$ cat src/rtl/debounce_edge_counter.sv
// Debounce filter with edge pulses and a saturating rising-event counter.
// The input is already synchronised upstream. A new level is accepted only
// after it has been sampled on DEBOUNCE_CYCLES consecutive clock edges.
// All outputs come straight from flops.
module debounce_edge_counter #(
  parameter int DEBOUNCE_CYCLES = 4,
  parameter int COUNT_WIDTH     = 4
) (
  input  logic                   clk,
  input  logic                   n_rst,
  input  logic                   sync_in,
  input  logic                   clear,
  output logic                   stable_out,
  output logic                   rise_pulse,
  output logic                   fall_pulse,
  output logic [COUNT_WIDTH-1:0] event_count,
  output logic                   overflow
);

  localparam int CW = $clog2(DEBOUNCE_CYCLES + 1);
  localparam logic [CW-1:0]          CNT_LAST = CW'(DEBOUNCE_CYCLES - 1);
  localparam logic [CW-1:0]          CNT_ONE  = CW'(1);
  localparam logic [CW-1:0]          CNT_ZERO = CW'(0);
  localparam logic [COUNT_WIDTH-1:0] EVT_MAX  = {COUNT_WIDTH{1'b1}};
  localparam logic [COUNT_WIDTH-1:0] EVT_ONE  = COUNT_WIDTH'(1);

  typedef enum logic [1:0] {
    ST_LOW      = 2'd0,
    ST_CHK_HIGH = 2'd1,
    ST_HIGH     = 2'd2,
    ST_CHK_LOW  = 2'd3
  } state_t;

  state_t                   state_q;
  logic [CW-1:0]            cnt_q;
  logic                     stable_q;
  logic                     rise_q;
  logic                     fall_q;
  logic [COUNT_WIDTH-1:0]   count_q;
  logic [COUNT_WIDTH-1:0]   count_d;
  logic                     ovf_q;
  logic                     ovf_d;
  logic                     rise_evt_s;

  // A rising transition is accepted on the edge that completes a high run.
  assign rise_evt_s = (state_q == ST_CHK_HIGH) && sync_in && (cnt_q == CNT_LAST);

  // Debounce FSM; stable level and pulses are registered alongside the state.
  always_ff @(posedge clk or negedge n_rst) begin
    if (!n_rst) begin
      state_q  <= ST_LOW;
      cnt_q    <= CNT_ZERO;
      stable_q <= 1'b0;
      rise_q   <= 1'b0;
      fall_q   <= 1'b0;
    end else begin
      rise_q <= 1'b0;
      fall_q <= 1'b0;
      case (state_q)
        ST_LOW: begin
          if (sync_in) begin
            state_q <= ST_CHK_HIGH;
            cnt_q   <= CNT_ONE;
          end else begin
            cnt_q   <= CNT_ZERO;
          end
        end
        ST_CHK_HIGH: begin
          if (!sync_in) begin
            // Glitch: fall back to the stable low level without a pulse.
            state_q <= ST_LOW;
            cnt_q   <= CNT_ZERO;
          end else if (cnt_q == CNT_LAST) begin
            state_q  <= ST_HIGH;
            cnt_q    <= CNT_ZERO;
            stable_q <= 1'b1;
            rise_q   <= 1'b1;
          end else begin
            cnt_q <= cnt_q + CNT_ONE;
          end
        end
        ST_HIGH: begin
          if (!sync_in) begin
            state_q <= ST_CHK_LOW;
            cnt_q   <= CNT_ONE;
          end else begin
            cnt_q   <= CNT_ZERO;
          end
        end
        ST_CHK_LOW: begin
          if (sync_in) begin
            state_q <= ST_HIGH;
            cnt_q   <= CNT_ZERO;
          end else if (cnt_q == CNT_LAST) begin
            state_q  <= ST_LOW;
            cnt_q    <= CNT_ZERO;
            stable_q <= 1'b0;
            fall_q   <= 1'b1;
          end else begin
            cnt_q <= cnt_q + CNT_ONE;
          end
        end
        default: begin
          // Unreachable encoding: recover to the safe low state.
          state_q  <= ST_LOW;
          cnt_q    <= CNT_ZERO;
          stable_q <= 1'b0;
        end
      endcase
    end
  end

  // Next value of the event counter and sticky overflow; clear wins over a rise.
  always_comb begin
    count_d = count_q;
    ovf_d   = ovf_q;
    if (clear) begin
      count_d = {COUNT_WIDTH{1'b0}};
      ovf_d   = 1'b0;
    end else if (rise_evt_s) begin
      if (count_q != EVT_MAX) begin
        count_d = count_q + EVT_ONE;
      end else begin
        ovf_d = 1'b1;
      end
    end else begin
      count_d = count_q;
      ovf_d   = ovf_q;
    end
  end

  // Event counter and overflow registers.
  always_ff @(posedge clk or negedge n_rst) begin
    if (!n_rst) begin
      count_q <= {COUNT_WIDTH{1'b0}};
      ovf_q   <= 1'b0;
    end else begin
      count_q <= count_d;
      ovf_q   <= ovf_d;
    end
  end

  assign stable_out  = stable_q;
  assign rise_pulse  = rise_q;
  assign fall_pulse  = fall_q;
  assign event_count = count_q;
  assign overflow    = ovf_q;

endmodule

$ cat config.mk
export PLATFORM = asap7
export DESIGN_NAME = debounce_edge_counter
export DESIGN_NICKNAME = d
export VERILOG_FILES = /design/src/rtl/debounce_edge_counter.sv
export SDC_FILE = /design/constraint.sdc
export NUM_CORES = 1
export LEC_CHECK = 0
export BUFFER_PORTS_ARGS = -buffer_cell BUFx2_ASAP7_75t_R
export CORE_MARGIN = 1.5
export CORE_UTILIZATION = 35
export CORNER = TC
export CTS_CLUSTER_DIAMETER = 25
export DETAILED_ROUTE_END_ITERATION = 10
export PLACE_DENSITY_LB_ADDON = 0.05
export SLEW_MARGIN = 20
export SYNTH_ARGS = -nofsm -noshare
export SYNTH_HDL_FRONTEND = slang
export SYNTH_SLANG_ARGS = --single-unit
$ cat constraint.sdc
# times in ps, capacitances in fF
create_clock -name clk -period 260 [get_ports clk]
set_input_delay 26 -clock clk [delete_from_list [all_inputs] [get_ports clk]]
set_output_delay 26 -clock clk [all_outputs]
set_load 0.5 [all_outputs]
==> results of run 1 <==
## sequential cells by signal (all words and copies together), names as in the netlist
signal       cells
event_count      4
cnt_q            3
state_q          2
fall_pulse       1
overflow         1
rise_pulse       1
stable_out       1
## placed cells by master (no fill, tap or decap), drive strengths merged
| cell type | netlist | routed |
|---|---|---|
| AOI211 | 1 | 1 |
| XOR2 | 1 | 1 |
| AO21 | 1 | 1 |
| XNOR2 | 1 | 1 |
| AND3 | 2 | 2 |
| NOR2 | 2 | 2 |
| DFFASRHQN | 13 | 13 |
| TIEHI | 1 | 13 |
| OR3 | 5 | 5 |
| OR2 | 3 | 3 |
| AND4 | 1 | 1 |
| NAND2 | 3 | 3 |
| INV | 14 | 14 |
| BUF | 1 | 20 |
| OA21 | 3 | 3 |
| AND2 | 2 | 2 |
| AOI21 | 1 | 1 |
| OR5 | 2 | 2 |
| OAI21 | 1 | 1 |
| OA211 | 2 | 2 |
## area by class of cell
type	count	area share [%]
timing repair buffer	16	9.975
sequential	13	41.63
inverter	14	5.172
multi-input combinational	31	27.09
tap	36	8.867
clock buffer	4	2.463
tie	13	4.803
## worst max-delay path: stages (launching register included)
cell and delay, ps:
DFFASRHQNx1_ASAP7_75t_R 72, OR2x2_ASAP7_75t_R 31, OR5x1_ASAP7_75t_R 62, AO21x1_ASAP7_75t_R 28
OA211x2_ASAP7_75t_R 35
## metrics by stage
step                area, um^2  cells  util [%]  worst slack, ps
floorplan                9.462     72         -            34.37
global placement         11.26    119     46.12            28.04
detailed placement       11.26    119     46.12            29.71
CTS                      11.84    127     48.51            29.03
global route             11.84    127     48.51            22.33
finish                   11.84    127     48.51            28.79
## routing by layer
| layer | track usage (%) | vias up | wire length, um | part of all wire [%] |
|---|---|---|---|---|
| M1 | - | 239 | - | - |
| M2 | 6.645 | 318 | 66 | 46 |
| M3 | 5.251 | 20 | 65 | 45 |
| M4 | 1.488 | 9 | 8 | 5.5 |
| M5 | 1.386 | 0 | 5 | 3.4 |
| M6 | 0 | 0 | 0 | 0 |
| M7 | 0 | - | 0 | 0 |
## synth_stat cells
cell type	n
INVx1_ASAP7_75t_R	14
DFFASRHQNx1_ASAP7_75t_R	13
OR3x1_ASAP7_75t_R	5
NAND2x1_ASAP7_75t_R	3
OA21x2_ASAP7_75t_R	3
AND2x2_ASAP7_75t_R	2
AND3x1_ASAP7_75t_R	2
NOR2x1_ASAP7_75t_R	2
OA211x2_ASAP7_75t_R	2
OR2x2_ASAP7_75t_R	2
OR5x1_ASAP7_75t_R	2
AND4x1_ASAP7_75t_R	1
AO21x1_ASAP7_75t_R	1
AOI211x1_ASAP7_75t_R	1
AOI21x1_ASAP7_75t_R	1
BUFx6f_ASAP7_75t_R	1
OAI21x1_ASAP7_75t_R	1
OR2x4_ASAP7_75t_R	1
TIEHIx1_ASAP7_75t_R	1
XNOR2x2_ASAP7_75t_R	1
XOR2x2_ASAP7_75t_R	1
## power groups by stage
stage | Clock (mW) | Sequential [mW] | Combinational (mW)
after global routing | 0.0368 | 0.0641 | 0.0550
after detailed placement | 0 | 0.0647 | 0.0516
final | 0.0339 | 0.0632 | 0.0527
after CTS | 0.0346 | 0.0633 | 0.0529
after global placement | 0 | 0.0645 | 0.0520
after floorplan | 0 | 0.0661 | 0.0408
## cell families after synthesis
logic type / Yosys count / synth area share, %
and+or+nand+nor: 20 / 20.72
buffers and inverters: 15 / 8.483
DFF: 13 / 55.14
AOI/OAI and AO/OA: 9 / 11.58
xor gates and xnor gates: 2 / 3.589
other: 1 / 0.4894
## final timing paths
path | slack (ps) | startpoint | endpoint
setup / recovery | 29 | event_count[0] | event_count[1]
hold / removal | 5 | n_rst | cnt_q[0]
setup reg to reg | 29 | event_count[0] | event_count[1]
hold reg to reg | 58 | overflow | overflow
max in group asynchronous | 205 | n_rst | event_count[0]
min in group clk | 12 | clear | overflow
==> results by stage, run 1 <==
Outcome:
- The run finished with clean final reports.

Detailed routing:
- The via-per-instance ratio is about 4.6.
- The total vias in the final route is 586.
- The average routed wire per standard cell is 1.142 um.
- The detail route stage leaves a number of antenna-violating nets equal to 0.
- After detailed routing, the total wire length is 145 um.
- The iteration count of the initial detailed-routing pass is 2.
- After detailed routing, the number of remaining DRC violations is 0.
- After the first detailed-routing iteration, the DRC count stood at 3.

Synth:
- The synthesized design contains 13 register bits.
- The largest area contributor in the netlist is DFFASRHQNx1_ASAP7_75t_R.
- Summing the sequential cell areas from Yosys gives 55.14% of the chip area.
- The total of warnings raised by yosys is 1.
- In this run, distinct cell masters in the synthesized netlist total 21.
- The cell area that synthesis handed to floorplanning was slightly below 9 um^2.
- Each instance of the synthesized netlist takes up on average 0.1490 um^2.
- Of the post-synthesis cell area, the dominant cell type holds a little under three fifths.
- Counting every instance in the synthesized netlist gives 60.
- Yosys attributes the largest share of cell area to DFFASRHQNx1_ASAP7_75t_R (55%), INVx1_ASAP7_75t_R (6.9%), OR3x1_ASAP7_75t_R (4.9%).

CTS:
- The number of clock buffers inserted by TritonCTS is 3.
- The clock transition at the register clock pins on the worst setup and hold paths after CTS is 23 ps.
- Once the clock tree was built, the resizer swapped 0 gates to a different size.
- The number of buffers inserted by hold repair at cts is 4.
- Clock tree synthesis found a total of 13 sinks.
- In this run the number of H-tree levels came out at 1.
- The insertion delay to the later sink of the worst-skew pair is 41 ps.
- The clock root buffer is BUFx2_ASAP7_75t_R.
- Post-CTS timing repair inserted 0 buffers for setup.
- The worst-case clock buffer depth is 2.
- The CTS tree is built.

Global route:
- In the global route stage, overall resource usage came out at 2.991%.
- Entering global routing, the biggest net connects 11 pins.
- The aggregate global routing overflow is 0.
- The global-route wire length before repair is 249 um.
- The number of global-route vias before repair was around 560.

Setup path:
- STA puts the critical path data required time at between 200 and 300 ps.
- The data arrival at the endpoint of the critical path is approximately 270 ps.
- The maximum fanout count along the critical path is 5.
- The kind of start point of the critical path is a register.
- By startpoint and endpoint, the worst setup path is classified as register to register.
- The kind of end point of the critical path is a register.
- The cell count of the worst reg-to-reg path is 4.

Min path:
- The class of the tightest hold or removal check is input port to asynchronous set/reset pin.

Cells and area:
- In the final layout, flip-flops and latches occupy 4.928 um^2.
- The count of antenna diodes in the layout is 0.
- In the final layout, the multi-input gates occupy 3.208 um^2.
- Counting the fill cells in the layout gives ~140.
- The final layout net count is 96.
- The layout-stage area growth over the synthesis result is 32.46%.
- The post-route netlist has between 30% and 40% of its cells at a drive strength greater than 1.

Pwr:
- In this run the power spent charging and discharging nets is 0.04987 mW.
- The worst vdd rail ir drop is 0.003773 V.
- The sequential power share is about 42%.
- The power after layout is approximately 0.15 mW.
- The leakage dissipation is 7.579 nW.
- Dividing total power by cell area gives a power density of 12650 nW/um^2.
- Of the total power, the share spent switching nets is between 30% and 40%.
- The clock network accounts for a little under a quarter of the total power.
- The internal portion of the total power is 0.09991 mW.
- The combinational power share is 35.2%.

STA:
- Subtracting the final worst setup slack from the clock period gives 231.2 ps.
- The summed negative setup slack over all endpoints is 0 ps.
- The number of hold-slack violations in the final timing report is 0.
- The maximum operating frequency is 4325 MHz.
- The count of endpoints failing setup in the final report is 0.
- Dividing the final minimum period by the clock period gives around 90%.
- The final max-slew violation count is 0.
- Between clock sinks in the finished design, the worst skew comes to about 2.7 ps.
- On the final layout, the worst hold slack is 5.103 ps.
- The worst-margin pin slew is around 56 ps.
- Setup repair after global routing left no endpoint under its margin.
- Measured against its own limit, the worst slew margin works out to 82.39%.

Job:
- The max-capacitance violation count is 0.

Floorplanning:
- The vertical die dimension is roughly 8.1 um.
- The number of ports placed on the die boundary is 12.
- The total die area is around 65 um^2.
- The floorplan has 18 rows.
- The area inside the core boundary is between 20 and 25 um^2.
- The effective utilization at floorplan is 36.62%.
- From left edge to right edge, the die measures 8.053 um.

Place:
- The final estimated routing congestion in global placement is about 0.46.
- The final HPWL from detailed placement is 110.6 um.
- In this run the tool buffered the top-level ports with 11 buffer cells.
Power figures use the tool's default switching activity.
==> inputs of run 2 (changes only) <==
==> constraint.sdc (replaced) <==
# times in ps, capacitances in fF
create_clock -name clk -period 250 [get_ports clk]
set_input_delay 25 -clock clk [delete_from_list [all_inputs] [get_ports clk]]
set_output_delay 25 -clock clk [all_outputs]
set_load 0.5 [all_outputs]
==> run 2 against run 1 <==
- combinational power rose by 4.9%
- highest routed layer unchanged
- hold slack improved by 5.9 ps
- final cell count unchanged
- design area up 0.12%
- sequential cell count stayed put
- largest cell class unchanged
==> results by stage, run 2 (synthesis results as in run 1) <==
STA:
- The smallest setup slack after layout is about 19 ps.
- The final worst-path cycle share is between 90% and 100%.
- The worst setup skew after layout is ~3.1 ps.
- For the pin with the worst max-slew slack, the measured transition is 57.44 ps.
- For the final routed database, the setup TNS stands at 0 ps.
- Setup repair after global routing left no endpoint under its margin.
- Setup violations remaining at the end of the flow were counted as 0.
- Headroom to the max-slew limit came out at 82.05%.
- The maximum operating frequency is 4326 MHz.
- The time the final worst path needs with I/O delays and setup is 231.1 ps.
- The number of hold-slack violations in the final timing report is 0.
- Hold is met by ~11 ps.
- The final max-slew violation count came to 0.

Pwr:
- The power density over the cells is 13180 nW/um^2.
- The worst vdd rail ir drop is ~0.0043 V.
- For this design the static power due to leakage is 7.717 nW.
- Summing internal, switching and leakage power gives 0.1562 mW.

CTS:
- The CTS tree is built.
- After clock tree synthesis, the repair step resized 0 gates.
- The number of setup buffers added after CTS is 0.
- The clock root buffer is BUFx2_ASAP7_75t_R.
- The number of hold buffers added after CTS was 3.
- The insertion delay to the later sink of the worst-skew pair is 41 ps.
- The clock transition at the register clock pins on the worst setup and hold paths after CTS is 23 ps.
- The clock sink count is 13.
- Counting along the longest clock path gives a buffer depth of 2.
- The number of clock buffers inserted by TritonCTS is 3.
- In this run the number of H-tree levels came out at 1.

Global route:
- The aggregate global routing overflow is 0.
- The number of global-route vias before repair is slightly below 600.
- The maximum number of pins on one net before global-route repair is 14.
- The global-route wire length before repair is 259 um.
- The global-route total usage across every layer is between 3 and 4%.

Floorplanning:
- The floorplan step set the die height to about 8.1 um.
- The area inside the core boundary is 24.41 um^2.
- The floorplan step set the die width to 8.053 um.
- The effective utilization at floorplan is between 30% and 40%.
- The count of standard-cell rows is 18.
- The total die area is around 65 um^2.
- Pin placement for this block handled 12 I/O pins.

Setup path:
- The maximum fanout count along the critical path is 7.
- STA puts the critical path data required time at roughly 290 ps.
- The cell count of the worst reg-to-reg path is 4.
- The worst setup path is captured at a register.
- Data arrives at the worst endpoint at 266 ps.
- The critical path is of the register to register type.
- The kind of start point of the critical path is a register.

Min path:
- The class of the tightest hold or removal check is input port to register.
- The instance count along the most critical hold path is 3.

Place:
- The final estimated routing congestion in global placement is 0.4641.
- The area after detailed placement is 11.34 um^2.
- OpenSTA, run right after detailed placement, puts the worst setup slack at between 20 and 25 ps.
- The HPWL after detailed placement is 116.4 um.
- The number of I/O port buffers is 11.

Cells and area:
- The repair_antennas step left the layout with diodes totalling 0.
- The net count of the finished layout is 96.
- The most common cell after layout, fill and taps aside is BUFx2_ASAP7_75t_R.
- The register with the most flip-flops in the layout has 4 of them.
- The layout-stage area growth over the synthesis result is 32.62%.
- Once layout is done, the placed cells without fillers occupy 11.85 um^2.
- Of the cells placed in the final design, the portion with a size suffix greater than 1 is 35.16%.
- In the layout the commonest cells are BUFx2_ASAP7_75t_R (18), INVx1_ASAP7_75t_R (14), DFFASRHQNx1_ASAP7_75t_R (13), TIEHIx1_ASAP7_75t_R (13), OR3x1_ASAP7_75t_R (5).

Detailed routing:
- The final route contains 591 vias.
- The sum of routed wire length over all layers is approximately 150 um.
- The residual antenna-violating net count after detailed routing is 0.
- The via-per-instance ratio is 4.654.
- Before antenna repair, the detailed router went through 2 iterations.
- The number of DRC violations after detailed routing is 0.
- Dividing the detail-routed wire length by the instance count gives between 1 and 1.5 um.
- The violation count after the first detailed-route iteration is 5.

Job:
- Max-cap violations in this run came to 0.

Outcome:
- The flow ran to the end, and the final reports show no timing, DRC or antenna violations.
[run 2: cell count changes in the layout (fill, tap and decap cells not counted)]
cell	before	now
BUFx3_ASAP7_75t_R	1	2
BUFx2_ASAP7_75t_R	19	18
[run 2: cell type report]
type / instances / area [um^2]
multi-input cells: 31 / 3.208
inverters: 14 / 0.6124
tie cells: 13 / 0.5686
clock buffers: 4 / 0.2916
flip-flops and latches: 13 / 4.928
well taps: 36 / 1.050
repair buffers: 16 / 1.196
fillers: 151 / 12.55
[run 2: report_power, final]
group	internal (mW)	total (mW)	switching, mW
registers	0.0572	0.0659	0.00872
logic	0.0306	0.0553	0.0247
clock network	0.0162	0.0351	0.0188
total	0.104	0.156	0.0522
[run 2: final timing paths]
path / from / end / slack (ps)
min: clear / overflow / 11
min reg2reg: overflow / overflow / 56
max reg2reg: cnt_q[0] / stable_out / 19
max in group asynchronous: n_rst / state_q[0] / 217
max: cnt_q[0] / stable_out / 19
min in group asynchronous: n_rst / event_count[3] / 13
[run 2: per-stage QoR]
stage,std cells,util (%)
4_1_cts,127,48.57
3_3_place_gp,120,46.48
2_1_floorplan,72,-
5_1_grt,127,48.57
3_5_place_dp,120,46.48
6_report,127,48.57
[run 2: routing by layer]
metal | routed length [um] | GRT usage, % | vias up
M1 | - | - | 239
M2 | 63 | 7.159 | 319
M3 | 62 | 5.063 | 23
M4 | 12 | 1.612 | 10
M5 | 7 | 1.575 | 0
M6 | 0 | 0 | 0
M7 | 0 | 0 | -
[run 2: worst max-delay path, stage by stage, from the launching register on]
cell and delay [ps]:
DFFASRHQNx1_ASAP7_75t_R 69, OR2x2_ASAP7_75t_R 32, OR3x1_ASAP7_75t_R 50, OR3x1_ASAP7_75t_R 38
OA211x2_ASAP7_75t_R 36
==> inputs of run 3 (changes only) <==
--- a/config.mk
+++ b/config.mk
@@ -6,6 +6,8 @@
 export NUM_CORES = 1
 export LEC_CHECK = 0
 export BUFFER_PORTS_ARGS = -buffer_cell BUFx2_ASAP7_75t_R
+export CELL_PAD_IN_SITES_DETAIL_PLACEMENT = 1
+export CELL_PAD_IN_SITES_GLOBAL_PLACEMENT = 2
 export CORE_MARGIN = 1.5
 export CORE_UTILIZATION = 35
 export CORNER = TC
==> run 3 against run 2 <==
- hold slack improved by 0.24 ps
- setup slack got worse by 0.17 ps
- critical path depth unchanged
- largest cell class unchanged
==> results by stage, run 3 (synthesis results as in run 1) <==
Outcome:
- The flow ran to the end, and the final reports show no timing, DRC or antenna violations.

STA:
- The maximum operating frequency is 4323 MHz.
- The final max-slew violation count is 0.
- Dividing the final minimum period by the clock period gives 92.52%.
- The time the final worst path needs with I/O delays and setup is between 200 and 250 ps.
- The number of hold-slack violations in the final timing report is 0.
- The summed negative setup slack over all endpoints is 0 ps.
- The worst setup skew after layout is between 2 and 2.5 ps.
- The relative slew slack is between 80% and 90%.
- The worst-margin pin slew is 58.03 ps.
- Setup repair after global routing left no endpoint under its margin.
- The worst hold slack is 11.23 ps.
- The smallest setup slack after layout is 18.70 ps.
- Setup violations remaining at the end of the flow were counted as 0.

CTS:
- The number of buffers inserted by hold repair at cts is 3.
- The clock transition at the register clock pins on the worst setup and hold paths after CTS is 23 ps.
- The tree is rooted in a BUFx2_ASAP7_75t_R.
- The post-CTS resize count is 0.
- No sink is reached through more buffers than the 2 on the longest clock path.
- CTS saw 13 sinks.
- Clock latency on the worst-skew pair, taken at its later pin, is 41 ps.
- CTS built an H-tree with a depth of 1.
- The number of clock buffers inserted by TritonCTS is 3.
- The number of setup buffers added after CTS is 0.
- The CTS tree is built.

Detailed routing:
- After the first detailed-routing iteration, the DRC count stood at 10.
- After detailed routing, the number of remaining DRC violations is 0.
- The first detailed-routing pass ran for 2 iterations.
- The average routed wire per standard cell is 1.173 um.
- The detail route stage leaves a number of antenna-violating nets equal to 0.
- The total vias in the final route is 602.
- For this block, the routed nets add up to between 100 and 150 um of wire.
- After detailed routing, the number of vias per cell comes to 4.740.

Setup path:
- The cell count of the worst reg-to-reg path is 4.
- The start point of the critical path is cnt_q[0].
- STA classifies the critical path endpoint as a register.
- The setup check on the worst reg-to-reg path leaves a slack of 19 ps.
- At the worst endpoint, the arrival time is 268 ps.
- Data on the critical path is required at its endpoint by between 200 and 300 ps.
- The type of the worst setup path is register to register.
- The end of the critical path is stable_out.
- In this run the critical register-to-register path is launched from cnt_q[0].
- Of all nets on the critical path, the largest fanout is 7.
- The reg-to-reg endpoint is stable_out.
- The worst setup path is launched from a register.

Pwr:
- Across the VDD grid, the largest voltage drop is around 0.0037 V.
- The power density over the cells is 13180 nW/um^2.
- The leakage dissipation is 7.717 nW.
- The power after layout is 0.1562 mW.

Cells and area:
- The post-route netlist has 35.16% of its cells at a drive strength greater than 1.
- The top cell types in the final layout, fill and taps aside, are BUFx2_ASAP7_75t_R (18), INVx1_ASAP7_75t_R (14), DFFASRHQNx1_ASAP7_75t_R (13), TIEHIx1_ASAP7_75t_R (13), OR3x1_ASAP7_75t_R (5).
- Once layout is done, the placed cells without fillers occupy 11.85 um^2.
- The flip-flop count of the largest register, all copies and words added is 4.
- The count of antenna diodes in the layout is 0.
- The final layout net count is between 90 and 100.
- The area growth from synthesis to layout is 32.62%.
- The library cell used most frequently in the layout, excluding fill and tap cells, is BUFx2_ASAP7_75t_R.

Min path:
- The worst hold path belongs to the class input port to register.
- The worst hold path passes through 3 cells.

Floorplanning:
- The initial utilization of the core area, before any placement, comes to 36.62%.
- In this run the standard cell core region covers 24.41 um^2.
- The vertical die dimension is ~8.1 um.
- The die covers 64.85 um^2.
- The count of standard-cell rows is 18.
- The die extent in x is 8.053 um.
- The number of ports placed on the die boundary is 12.

Global route:
- The number of global-route vias before repair is around 600.
- The global-route total usage across every layer is ~3.2%.
- The aggregate global routing overflow is 0.
- Entering global routing, the biggest net connects 14 pins.
- The global-route wire length before repair is around 270 um.

Place:
- The final estimated routing congestion in global placement is between 0.4 and 0.5.
- The area after detailed placement is 11.34 um^2.
- The number of I/O port buffers is 11.
- The wire-length estimate of the detail-placed layout is 118.4 um.
- The setup slack after placement is 18.54 ps.

Job:
- The max-capacitance violation count is 0.
run 3: cell counts in the layout (fill, tap and decap cells not counted):
No cell type changed its count.
run 3: power by group:
part	total, mW	switching (mW)	internal (mW)
clock network	0.0357	0.0194	0.0162
registers	0.0658	0.00865	0.0572
logic	0.0547	0.0242	0.0306
total	0.156	0.0522	0.104
run 3: worst min path at each step:
stage,from,endpoint,slack (ps)
global route,clear,overflow,10
floorplan,n_rst,cnt_q[0],4
CTS,sync_in,state_q[1],11
detailed placement,n_rst,overflow,32
global placement,n_rst,overflow,32
finish,clear,overflow,11
run 3: metal layers:
| layer | share of wire (%) | GRT usage [%] | wire, um | vias to the layer above |
|---|---|---|---|---|
| M7 | 0 | 0 | 0 | - |
| M6 | 0 | 0 | 0 | 0 |
| M5 | 4.7 | 1.638 | 7 | 0 |
| M4 | 4.7 | 1.550 | 7 | 10 |
| M3 | 48 | 5.907 | 71 | 17 |
| M2 | 42 | 6.489 | 62 | 336 |
| M1 | - | - | - | 239 |
run 3: final cells by class:
cell class,count,area (um^2)
tie cells,13,0.5686
inverters,14,0.6124
multi-input cells,31,3.208
repair buffers,16,1.196
fillers,180,12.55
flip-flops and latches,13,4.928
well taps,36,1.050
clock buffers,4,0.2916
run 3: per-stage QoR:
stage | utilization, % | instances
CTS | 48.57 | 127
detailed placement | 46.48 | 120
floorplan | - | 72
global route | 48.57 | 127
global placement | 46.48 | 120
finish | 48.57 | 127
run 3: worst max-delay path: stages (launching register included):
cell                     delay (ps)
DFFASRHQNx1_ASAP7_75t_R          69
OR2x2_ASAP7_75t_R                33
OR3x1_ASAP7_75t_R                50
OR3x1_ASAP7_75t_R                38
OA211x2_ASAP7_75t_R              36
